## config.mk

```make
export PLATFORM = ihp-sg13g2
export DESIGN_NAME = ha_1
export DESIGN_NICKNAME = d
export VERILOG_FILES = /design/src/rtl/ha_1.sv
export SDC_FILE = /design/constraint.sdc
export NUM_CORES = 1
export LEC_CHECK = 0
export BUFFER_PORTS_ARGS = -buffer_cell sg13g2_buf_2
export CAP_MARGIN = 10
export CORE_UTILIZATION = 35
export DETAILED_ROUTE_END_ITERATION = 7
export SLEW_MARGIN = 0
export SYNTH_ARGS = -nofsm -noshare
export SYNTH_HDL_FRONTEND = slang
export SYNTH_SLANG_ARGS = --single-unit
export TNS_END_PERCENT = 10
```

## constraint.sdc

```tcl
create_clock -name clk -period 1 [get_ports clk]
set_input_delay 0.1 -clock clk [delete_from_list [all_inputs] [get_ports clk]]
set_output_delay 0.1 -clock clk [all_outputs]
set_load 0.03 [all_outputs]
```

## src/rtl/ha_1.sv

```systemverilog
// Half adder with a combinational sum/carry path, a valid-qualified output register
// stage and a saturating count of carry-producing operations.
module ha_1 #(
    parameter int CNT_W = 16
) (
    input  logic             clk,
    input  logic             rst,
    input  logic             a,
    input  logic             b,
    input  logic             in_valid,
    output logic             s,
    output logic             c,
    output logic             s_q,
    output logic             c_q,
    output logic             out_valid,
    output logic [CNT_W-1:0] carry_cnt
);

    localparam logic [CNT_W-1:0] CNT_MAX = '1;

    // The same sum/carry gates drive both the ports and the register stage.
    assign s = a ^ b;
    assign c = a & b;

    // NOTE: sequential state uses non-blocking assignments so every register
    // samples pre-edge values regardless of statement order.
    always_ff @(posedge clk) begin
        if (rst) begin
            s_q       <= 1'b0;
            c_q       <= 1'b0;
            out_valid <= 1'b0;
            carry_cnt <= '0;
        end else begin
            out_valid <= in_valid;
            if (in_valid) begin
                s_q <= s;
                c_q <= c;
                // Stop at the all-ones value instead of wrapping.
                if (c && (carry_cnt != CNT_MAX)) begin
                    carry_cnt <= carry_cnt + CNT_W'(1);
                end
            end
        end
    end

endmodule

```

Word-level counts from Yosys, hierarchy flattened
Cells that the tools add are included.

$add $sub $neg: 1. Equal/unequal tests: 1. Bitwise gates (word level): 2. Reductions and logical operators: 2.

Operators with widths (count): adder 16 x 1 -> 16 bit (second input constant) (1); inequality test 16 bit (second input constant) (1); AND reduction 2 bit (1); bitwise AND 1 bit (1); logical AND 1 bit (1); bitwise XOR 1 bit (1).

Register bits: 19. Input bits: 5. Output and inout bits: 21.

Depth between registers and ports, before layout
Gate-level depths: netlist (run 1).

Depth after elaboration: 3. Mapped depth: 4.

Worst setup path after synthesis (run 1)
OpenSTA, ideal clock, no wires.

Path kind: reg2reg. From: register carry_cnt[7]. To: register carry_cnt[9]. Setup time: 0.118 ns. Arrival: 1.067 ns. Required time: 0.882 ns. Slack: -0.185 ns. Stages on the path, launching flop included: 5. Cells stage by stage: dfrbpq_1 nand4_1 nor3_2 nor4_1 mux2_1.

Longest elaborated chain between the ends: 3.

Ends and longest elaborated chain: from (decl) (line 16) `output logic [CNT_W-1:0] carry_cnt`; from (signal assigned) (line 40) `carry_cnt <= carry_cnt + CNT_W'(1);`; parallel branches: the longest is 3 deep, another holds adder 16 x 1 -> 16 bit.

Several ways; the timed one is not identified. A chain may end at the register's enable or synchronous reset.

Final worst setup path (run 1)
From: register carry_cnt[5]. To: register carry_cnt[13].

The elaborated chain is that of the path after synthesis.

==> run_results.csv, run 1 <==
group,metric,value,unit
placement,gp_congestion,0.469,
worst_setup_path,start_kind,"flip-flop",
power_and_ir_drop,ir_worst_vdd,0.00583,V
power_and_ir_drop,pwr_density_cell,587,nW/um^2
synthesis,ys_ff_latch,19,
timing,fmax,954,MHz
worst_setup_path,worstSetupEndpointType,"flip-flop",
synthesis,synth.most_common_cell,"dfrbpq_1",
finish,antennaDiodeCount,0,
worst_setup_path,r2r_start,"carry_cnt[5]$_SDFFE_PP0P_",
power_and_ir_drop,p_clk_frac,0.258,
worst_setup_path,path_cells,"nand4_1 > buf_1 > nor3_2 > nand4_1 > mux2_1",
timing,min_period,1.05,ns
placement,post-place-ws,-0.0512,ns
power_and_ir_drop,p_leak,151,nW
floorplan,fp.dieArea,11400,sq um
synthesis,synth_common_cells,"19 x dfrbpq_1, 16 x nor2_1, 11 x a21oi_1, 8 x nor3_1, 7 x nor2b_1",
clock_tree,h-tree-depth,2,
synthesis,synth_ff_type,"dfrbpq_1",
power_and_ir_drop,p_comb_frac,0.051,
clock_tree,cts_sinks,19,
floorplan,ios,26,
worst_setup_path,reg2reg_slack,-0.05,ns
global_route,grt_pass1_vias,1043,
floorplan,initial_core_util,0.373,
drt,vias,1003,
synthesis,yosysSeqAreaShare,0.513,
worst_setup_path,cp-endpoint,"carry_cnt[13]$_SDFFE_PP0P_",
synthesis,syn-cell-area,1810,sq um
synthesis,synth_area_per_cell,16.6,sq um
power_and_ir_drop,p_sw,0.000233,W
synthesis,synth.distinct_cells,24,
outcome,violations,"setup timing",
drt,drc,0,
global_route,grt_use_total,0.0525,
clock_tree,clkTransAtPathRegs,0.04,ns
global_route,antenna_found_initial,0,
drt,ant_nets,0,
drt,vias_per_cell,5.36,
worst_setup_path,crit_cells,5,
timing,drv_fanout,0,
timing,slew_violations,0,
timing,period_share,1.05,
drt,first_pass_iters,4,
timing,setup_viol,7,
drt,drt_iter0_markers,47,
global_route,grt_max_degree,9,
global_route,overflow,0,
worst_setup_path,worstPathRequired,1.08,ns
floorplan,core_area,4870,sq um
outcome,status,"finished, violations left",
global_route,grt_pass1_wl,6390,um
synthesis,netlist_instances,109,
clock_tree,tritoncts,"done",
finish,area_growth_syn_to_layout,41.2,%
timing,max_slew.worst_pin.slew,0.173,ns
finish,final_util,0.526,
synthesis,netlist_top_cells_area,"dfrbpq_1 51%, nor2_1 6.4%, mux2_1 6.0%",
placement,portBuffers,25,
finish,drive_gt1_frac,0.294,
finish,num-nets-final,191,
timing,hold_viol,0,
clock_tree,clk_path_buf_depth,2,
power_and_ir_drop,seqPwrFrac,0.691,
worst_setup_path,worstSetupPathType,"reg -> reg",
worst_setup_path,crit_family,"simple AND/OR/NAND/NOR gates",
timing,skew,0.00588,ns
worst_setup_path,reg2reg_depth,5,
power_and_ir_drop,switching_share,0.155,
synthesis,synth_top_area_share,0.513,
finish,nFillCells,310,
power_and_ir_drop,power.total,0.00150,W
clock_tree,ctsRootBufferMaster,"buf_4",
worst_setup_path,crit_buf_inv,1,
flow_run,maxCapViolations,0,
power_and_ir_drop,cell_internal_pwr,0.00127,W
worst_setup_path,r2r-end,"carry_cnt[13]$_SDFFE_PP0P_",
hold_path,hold_class,"in -> reg",
drt,wire_per_inst,21.6,um
worst_setup_path,crit_top_cell,"nand4_1",
floorplan,die_w,107,um
floorplan,tap_cells,0,
worst_setup_path,crit_start,"carry_cnt[5]$_SDFFE_PP0P_",
placement,dp_hpwl,3160,um
timing,rsz0062_at_grt,"true",
worst_setup_path,max_stage_delay,0.19,ns
worst_setup_path,arrival,1.12,ns
floorplan,die_h,107,um
clock_tree,cts-hold-fix-buffers,0,
drt,routed_wl,4030,um
synthesis,yosys_warnings,1,
clock_tree,clk_latency,0.19,ns
floorplan,rows,18,
worst_setup_path,cp_max_fo,4,
timing,slew_headroom,0.931,
clock_tree,cts_made_buffers,5,
synthesis,yosysTopAreaCell,"dfrbpq_1",
worst_setup_path,cp_slowest_cell,"dfrbpq_2",
timing,setup_ws,-0.0487,ns
-- layout make-up --
class | instances | area (sq um) | share of cell area
Tie cell | 19 | 138 | 0.0538
Timing Repair Buffer | 54 | 464 | 0.181
Inverter | 5 | 27.2 | 0.0106
Clock buffer | 7 | 87.1 | 0.0340
Multi-Input combinational cell | 82 | 894 | 0.349
Sequential cell | 19 | 945 | 0.369
Clock inverter | 1 | 5.44 | 0.00212
-- cells by family (layout without fill, tap and decap cells) --
kind of cell    after synthesis  after routing  share of synthesized area
simple gates                 59             59                      0.307
compound gates               16             16                     0.0850
other cells                   1             19                    0.00400
buf+inv                       7             67                     0.0230
xor+xnor                      1              1                    0.00800
flops                        19             19                      0.513
mux                           6              6                     0.0600
-- power groups by stage --
stage / Clock, W / Sequential [W] / Combinational, W
finish: 0.000388 / 0.00104 / 0.0000763
global route: 0.000442 / 0.00104 / 0.0000848
CTS: 0.000405 / 0.00104 / 0.0000752
detailed placement: 0 / 0.00105 / 0.0000749
global placement: 0 / 0.00105 / 0.0000732
floorplan: 0 / 0.00106 / 0.0000338
-- placed cells by master, fill, tap and decap left out, drive strengths merged --
master,count
buf,61
nand4,6
o21ai,3
xor2,1
nand3,3
inv,6
a21o,1
nor2b,7
nor2,18
nor4,2
and3,3
and2,2
tiehi,19
and4,2
nand2,4
a221oi,1
dfrbpq,19
nand2b,1
nor3,10
a21oi,11
mux2,6
or3,1
-- state kept, by name, indices dropped and copies added, names as in the netlist --
signal and cells:
carry_cnt 16, s_q 1, c_q 1, out_valid 1
-- through the flow --
stage          instances  TNS, ns  area (sq um)  hold WS, ns
4_1_cts              186  -0.0900          2520        0.167
5_1_grt              187    -1.16          2560        0.165
6_report             187   -0.161          2560        0.174
2_1_floorplan        127    -1.14          1970        0.190
3_5_place_dp         177   -0.169          2400        0.315
3_3_place_gp         177  -0.0258          2400        0.293
-- metal layers --
metal | wire length, um | GRT usage | vias to the layer above
Metal1 | - | - | 541
Metal2 | 2350 | 0.139 | 442
Metal3 | 1590 | 0.0769 | 20
Metal4 | 92 | 0.00171 | 0
Metal5 | 0 | 0 | -
-- what timing repair did --
action	4_1_cts	5_1_grt
setup buffers	1	1
hold endpoints to repair	0	0
setup endpoints to repair	7	16
gates cloned	0	0
pin swaps	5	5
resized for setup	4	6
-- worst register-to-register path, delay by kind of cell (launching register included) --
family,cells,stage delay (ns)
muxes,1,0.17
buffers and inverters,1,0.11
and+or+nand+nor,3,0.46
DFF,1,0.19
-- how the worst min path moves through the flow --
stage | startpoint | endpoint | slack [ns] | cells after the start
after detailed placement | carry_cnt[11]$_SDFFE_PP0P_ | carry_cnt[11]$_SDFFE_PP0P_ | 0.32 | 2
after global placement | c_q$_SDFFE_PP0P_ | c_q$_SDFFE_PP0P_ | 0.29 | 2
after CTS | rst | carry_cnt[7]$_SDFFE_PP0P_ | 0.17 | 3
after global routing | rst | carry_cnt[7]$_SDFFE_PP0P_ | 0.17 | 3
after floorplan | in_valid | out_valid$_SDFF_PP0_ | 0.19 | 1
final | rst | carry_cnt[6]$_SDFFE_PP0P_ | 0.17 | 3
No activity file was read; power rests on OpenSTA's default activity.
==> inputs of run 2 (changes only) <==
Settings changed: MAX_ROUTING_LAYER set to Metal4.
==> run_results.csv, run 2 (synthesized netlist as in run 1, its figures left out) <==
group,metric,value,unit
drt,route.metal4.wl,82,um
placement,portBuffers,25,
worst_setup_path,worstSetupPathType,"reg -> reg",
worst_setup_path,crit_family,"simple AND/OR/NAND/NOR gates",
clock_tree,ctsRootBufferMaster,"buf_4",
timing,slew_headroom,0.931,
clock_tree,clkTransAtPathRegs,0.04,ns
global_route,grt_pass1_vias,1051,
clock_tree,clk_path_buf_depth,2,
timing,setup_ws,-0.0641,ns
worst_setup_path,worstPathRequired,1.08,ns
timing,drv_fanout,0,
finish,largest_reg_flops,16,
worst_setup_path,cp_max_fo,4,
timing,slew_violations,0,
floorplan,initial_core_util,0.373,
finish,nFillCells,310,
clock_tree,cts_made_buffers,5,
clock_tree,clk_latency,0.19,ns
worst_setup_path,start_kind,"flip-flop",
timing,setup_viol,8,
power_and_ir_drop,pwr_density_cell,587,nW/um^2
floorplan,ios,26,
worst_setup_path,crit_top_cell,"nand4_1",
finish,regArea,945,sq um
floorplan,die_h,107,um
drt,vias_per_cell,5.38,
drt,wire_per_inst,21.5,um
worst_setup_path,worstSetupEndpointType,"flip-flop",
floorplan,fp.dieArea,11400,sq um
floorplan,core_area,4870,sq um
timing,skew,0.00604,ns
global_route,grt_pass1_wl,6400,um
placement,dp_hpwl,3160,um
timing,min_period,1.06,ns
drt,vias,1006,
finish,antennaDiodeCount,0,
drt,drt_iter0_markers,42,
drt,metal2_length,2350,um
drt,drc,0,
clock_tree,cts_sinks,19,
timing,rsz0062_at_grt,"true",
worst_setup_path,crit_buf_inv,1,
finish,area_growth_syn_to_layout,41.2,%
outcome,violations,"setup timing",
finish,drive_gt1_frac,0.294,
floorplan,die_w,107,um
clock_tree,cts-hold-fix-buffers,0,
power_and_ir_drop,ir_worst_vdd,0.00583,V
timing,period_share,1.06,
finish,mostFrequentLayoutCells,"27 x buf_1, 27 x buf_2, 19 x tiehi",
drt,routed_wl,4020,um
finish,regMostFlops,"carry_cnt",
finish,num-nets-final,191,
global_route,grt_use_total,0.0730,
drt,first_pass_iters,4,
floorplan,rows,18,
floorplan,tap_cells,0,
power_and_ir_drop,p_leak,151,nW
drt,dr_wl_metal3,1590,um
worst_setup_path,cp_slowest_cell,"dfrbpq_2",
timing,fmax,940,MHz
flow_run,maxCapViolations,0,
worst_setup_path,path_cells,"nand4_1 > buf_1 > nor3_2 > nand4_1 > mux2_1",
worst_setup_path,max_stage_delay,0.19,ns
timing,hold_viol,0,
timing,max_slew.worst_pin.slew,0.174,ns
worst_setup_path,arrival,1.14,ns
power_and_ir_drop,power.total,0.00150,W
finish,multi_input_area,894,sq um
placement,gp_congestion,0.579,
global_route,overflow,0,
global_route,antenna_found_initial,0,
hold_path,hold_class,"in -> reg",
drt,ant_nets,0,
clock_tree,tritoncts,"done",
outcome,status,"finished, violations left",
clock_tree,h-tree-depth,2,
global_route,grt_max_degree,9,
finish,final_util,0.526,
## run 2: cell counts in the layout (fill, tap and decap cells not counted)
Identical to the previous run, type by type.
## run 2: timing repair
action                                 4_1_cts  5_1_grt
setup buffers                                1        1
setup endpoints to repair                    7       16
pin swaps                                    5        5
endpoints found under the hold margin        0        0
resized for setup                            4        6
## run 2: worst reg2reg max path: stages, from the launching register on
cell and delay (ns):
dfrbpq_2 0.19, nand4_1 0.17, buf_1 0.11, nor3_2 0.14
nand4_1 0.18, mux2_1 0.17
## run 2: layout make-up
cell class                 instances  share of cell area
clock buffer                       7              0.0340
sequential                        19               0.369
multi-input combinational         82               0.349
timing repair buffer              54               0.181
inverter                           5              0.0106
clock inverter                     1             0.00212
tie                               19              0.0538
## run 2: per-stage QoR
step	cells	setup slack (ns)	hold WS, ns	TNS [ns]	area [sq um]
final	187	-0.0641	0.174	-0.233	2560
after global routing	187	-0.160	0.165	-1.16	2560
after CTS	186	-0.0317	0.167	-0.0900	2520
after detailed placement	177	-0.0512	0.315	-0.169	2400
after global placement	177	-0.0146	0.293	-0.0258	2400
after floorplan	127	-0.116	0.190	-1.14	1970
## run 2: layer usage
layer | up-vias | part of all wire | GRT usage
Metal2 | 444 | 0.58 | 0.139
Metal4 | 0 | 0.020 | 0.00171
Metal5 | - | 0 | -
Metal3 | 18 | 0.40 | 0.0769
Metal1 | 544 | - | -
## run 2: final timing paths
| check | startpoint | to | slack, ns | cells past startpoint |
|---|---|---|---|---|
| max reg2reg | carry_cnt[5]$_SDFFE_PP0P_ | carry_cnt[13]$_SDFFE_PP0P_ | -0.06 | 5 |
| max | carry_cnt[5]$_SDFFE_PP0P_ | carry_cnt[13]$_SDFFE_PP0P_ | -0.06 | 5 |
| min reg2reg | carry_cnt[11]$_SDFFE_PP0P_ | carry_cnt[11]$_SDFFE_PP0P_ | 0.33 | 2 |
| min | rst | carry_cnt[6]$_SDFFE_PP0P_ | 0.17 | 3 |
## run 2: report_power, final
| part | switching (W) | internal, W | total (W) |
|---|---|---|---|
| Clock | 0.000180 | 0.000209 | 0.000389 |
| Combinational | 0.0000513 | 0.0000251 | 0.0000764 |
| Sequential | 0.00000217 | 0.00104 | 0.00104 |
| Total | 0.000234 | 0.00127 | 0.00150 |
==> inputs of run 3 (changes only) <==
==> constraint.sdc (replaced) <==
create_clock -name clk -period 1 [get_ports clk]
set_input_delay 0.15 -clock clk [delete_from_list [all_inputs] [get_ports clk]]
set_output_delay 0.15 -clock clk [all_outputs]
set_load 0.03 [all_outputs]
==> run_results.csv, run 3 (synthesized netlist as in run 1, its figures left out) <==
group,metric,value,unit
global_route,overflow,0,
clock_tree,h-tree-depth,2,
floorplan,initial_core_util,0.373,
worst_setup_path,worstSetupPathType,"reg -> reg",
finish,drive_gt1_frac,0.286,
timing,skew,0.00544,ns
floorplan,core_area,4870,sq um
placement,post-place-cells,177,
finish,regMostFlops,"carry_cnt",
placement,portBuffers,25,
worst_setup_path,worstSetupEndpointType,"flip-flop",
timing,rsz0062_at_grt,"true",
finish,final_cells,189,
global_route,grt_use_total,0.0684,
clock_tree,clk_path_buf_depth,2,
worst_setup_path,arrival,1.11,ns
finish,mostFrequentLayoutCell,"buf_2",
timing,fmax,967,MHz
clock_tree,ctsRootBufferMaster,"buf_4",
worst_setup_path,cp_max_fo,4,
timing,drv_fanout,0,
timing,period_share,1.03,
clock_tree,cts-hold-fix-buffers,0,
timing,max_slew.worst_pin.slew,0.169,ns
outcome,violations,"setup timing",
power_and_ir_drop,cell_internal_pwr,0.00127,W
flow_run,maxCapViolations,0,
global_route,grt_pass1_vias,1001,
power_and_ir_drop,ir_worst_vdd,0.00466,V
clock_tree,tritoncts,"done",
drt,drc,0,
power_and_ir_drop,p_sw,0.000232,W
clock_tree,clkTransAtPathRegs,0.04,ns
drt,wire_per_inst,18.9,um
finish,largest_reg_flops,16,
finish,num-nets-final,193,
worst_setup_path,reg2reg_slack,-0.03,ns
timing,setup_ws,-0.0337,ns
floorplan,rows,18,
floorplan,die_w,107,um
global_route,grt_pass1_wl,6000,um
timing,slew_violations,0,
global_route,grt_max_degree,9,
power_and_ir_drop,p_clk_frac,0.259,
placement,post-place-ws,-0.0725,ns
power_and_ir_drop,seqPwrFrac,0.691,
clock_tree,clk_latency,0.19,ns
timing,setup_viol,6,
drt,routed_wl,3580,um
placement,dp_hpwl,2860,um
finish,mostFrequentLayoutCells,"28 x buf_2, 27 x buf_1, 19 x tiehi",
floorplan,ios,26,
timing,slew_headroom,0.933,
drt,vias,979,
finish,antennaDiodeCount,0,
worst_setup_path,worstPathRequired,1.08,ns
timing,min_period,1.03,ns
finish,area_growth_syn_to_layout,41.8,%
worst_setup_path,start_kind,"flip-flop",
power_and_ir_drop,p_comb_frac,0.050,
power_and_ir_drop,switching_share,0.155,
timing,hold_viol,0,
drt,drt_iter0_markers,59,
hold_path,whs_path_depth,2,
worst_setup_path,reg2reg_depth,5,
clock_tree,cts_sinks,19,
power_and_ir_drop,pwr_density_cell,585,nW/um^2
drt,ant_nets,0,
drt,first_pass_iters,4,
drt,vias_per_cell,5.18,
outcome,status,"finished, violations left",
global_route,antenna_found_initial,0,
hold_path,hold_class,"in -> reg",
floorplan,tap_cells,0,
timing,hold_ws,0.141,ns
clock_tree,cts_made_buffers,5,
placement,gp_congestion,0.585,
power_and_ir_drop,p_leak,154,nW
floorplan,die_h,107,um
floorplan,fp.dieArea,11400,sq um
[run 3: cell types whose count changed in the layout (fill, tap and decap cells not counted)]
cell and change:
buf_8 +1, buf_2 +1, a21oi_1 +2, a21oi_2 -2
nor4_1 +1, nor4_2 -1
[run 3: what timing repair did]
action,4_1_cts,5_1_grt
gates resized for setup,6,2
endpoints found under the hold margin,0,0
setup endpoints to repair,8,16
pin swaps,6,3
setup buffers,4,0
[run 3: final timing paths]
kind	start	to
worst max-delay path	carry_cnt[2]$_SDFFE_PP0P_	carry_cnt[13]$_SDFFE_PP0P_
worst min-delay path	rst	carry_cnt[11]$_SDFFE_PP0P_
worst max register to register	carry_cnt[2]$_SDFFE_PP0P_	carry_cnt[13]$_SDFFE_PP0P_
worst min register to register	c_q$_SDFFE_PP0P_	c_q$_SDFFE_PP0P_
[run 3: cell type report]
class,instances,area (sq um)
sequential,19,945
tie,19,138
clock inverter,1,5.44
inverter,5,27.2
timing repair buffer,56,497
fill,287,2290
multi-input combinational,82,873
clock buffer,7,87.1
[run 3: worst max-delay path, stage by stage, from the launching register on]
cell and delay (ns):
dfrbpq_2 0.19, nand4_1 0.14, buf_2 0.11, nor3_2 0.12, nand4_1 0.18, mux2_1 0.17
[run 3: metal layers]
metal,wire [um],global-route usage,vias to the layer above
Metal2,2010,0.134,424
Metal1,-,-,541
Metal3,1450,0.0701,14
Metal4,118,0,0
Metal5,0,-,-
[run 3: power by group through the flow]
stage | Clock (W) | Sequential, W | Combinational [W]
floorplan | 0 | 0.00106 | 0.0000338
global placement | 0 | 0.00105 | 0.0000735
detailed placement | 0 | 0.00105 | 0.0000748
CTS | 0.000404 | 0.00104 | 0.0000752
global route | 0.000438 | 0.00104 | 0.0000844
finish | 0.000390 | 0.00104 | 0.0000755
[run 3: metrics by stage]
stage	util	instance area, sq um	setup TNS, ns	total power [W]
floorplan	-	1970	-1.14	0.00109
global placement	0.494	2400	-0.262	0.00112
detailed placement	0.494	2400	-0.382	0.00113
global route	0.529	2570	-1.30	0.00156
CTS	0.528	2570	-0.221	0.00152
finish	0.529	2570	-0.100	0.00150
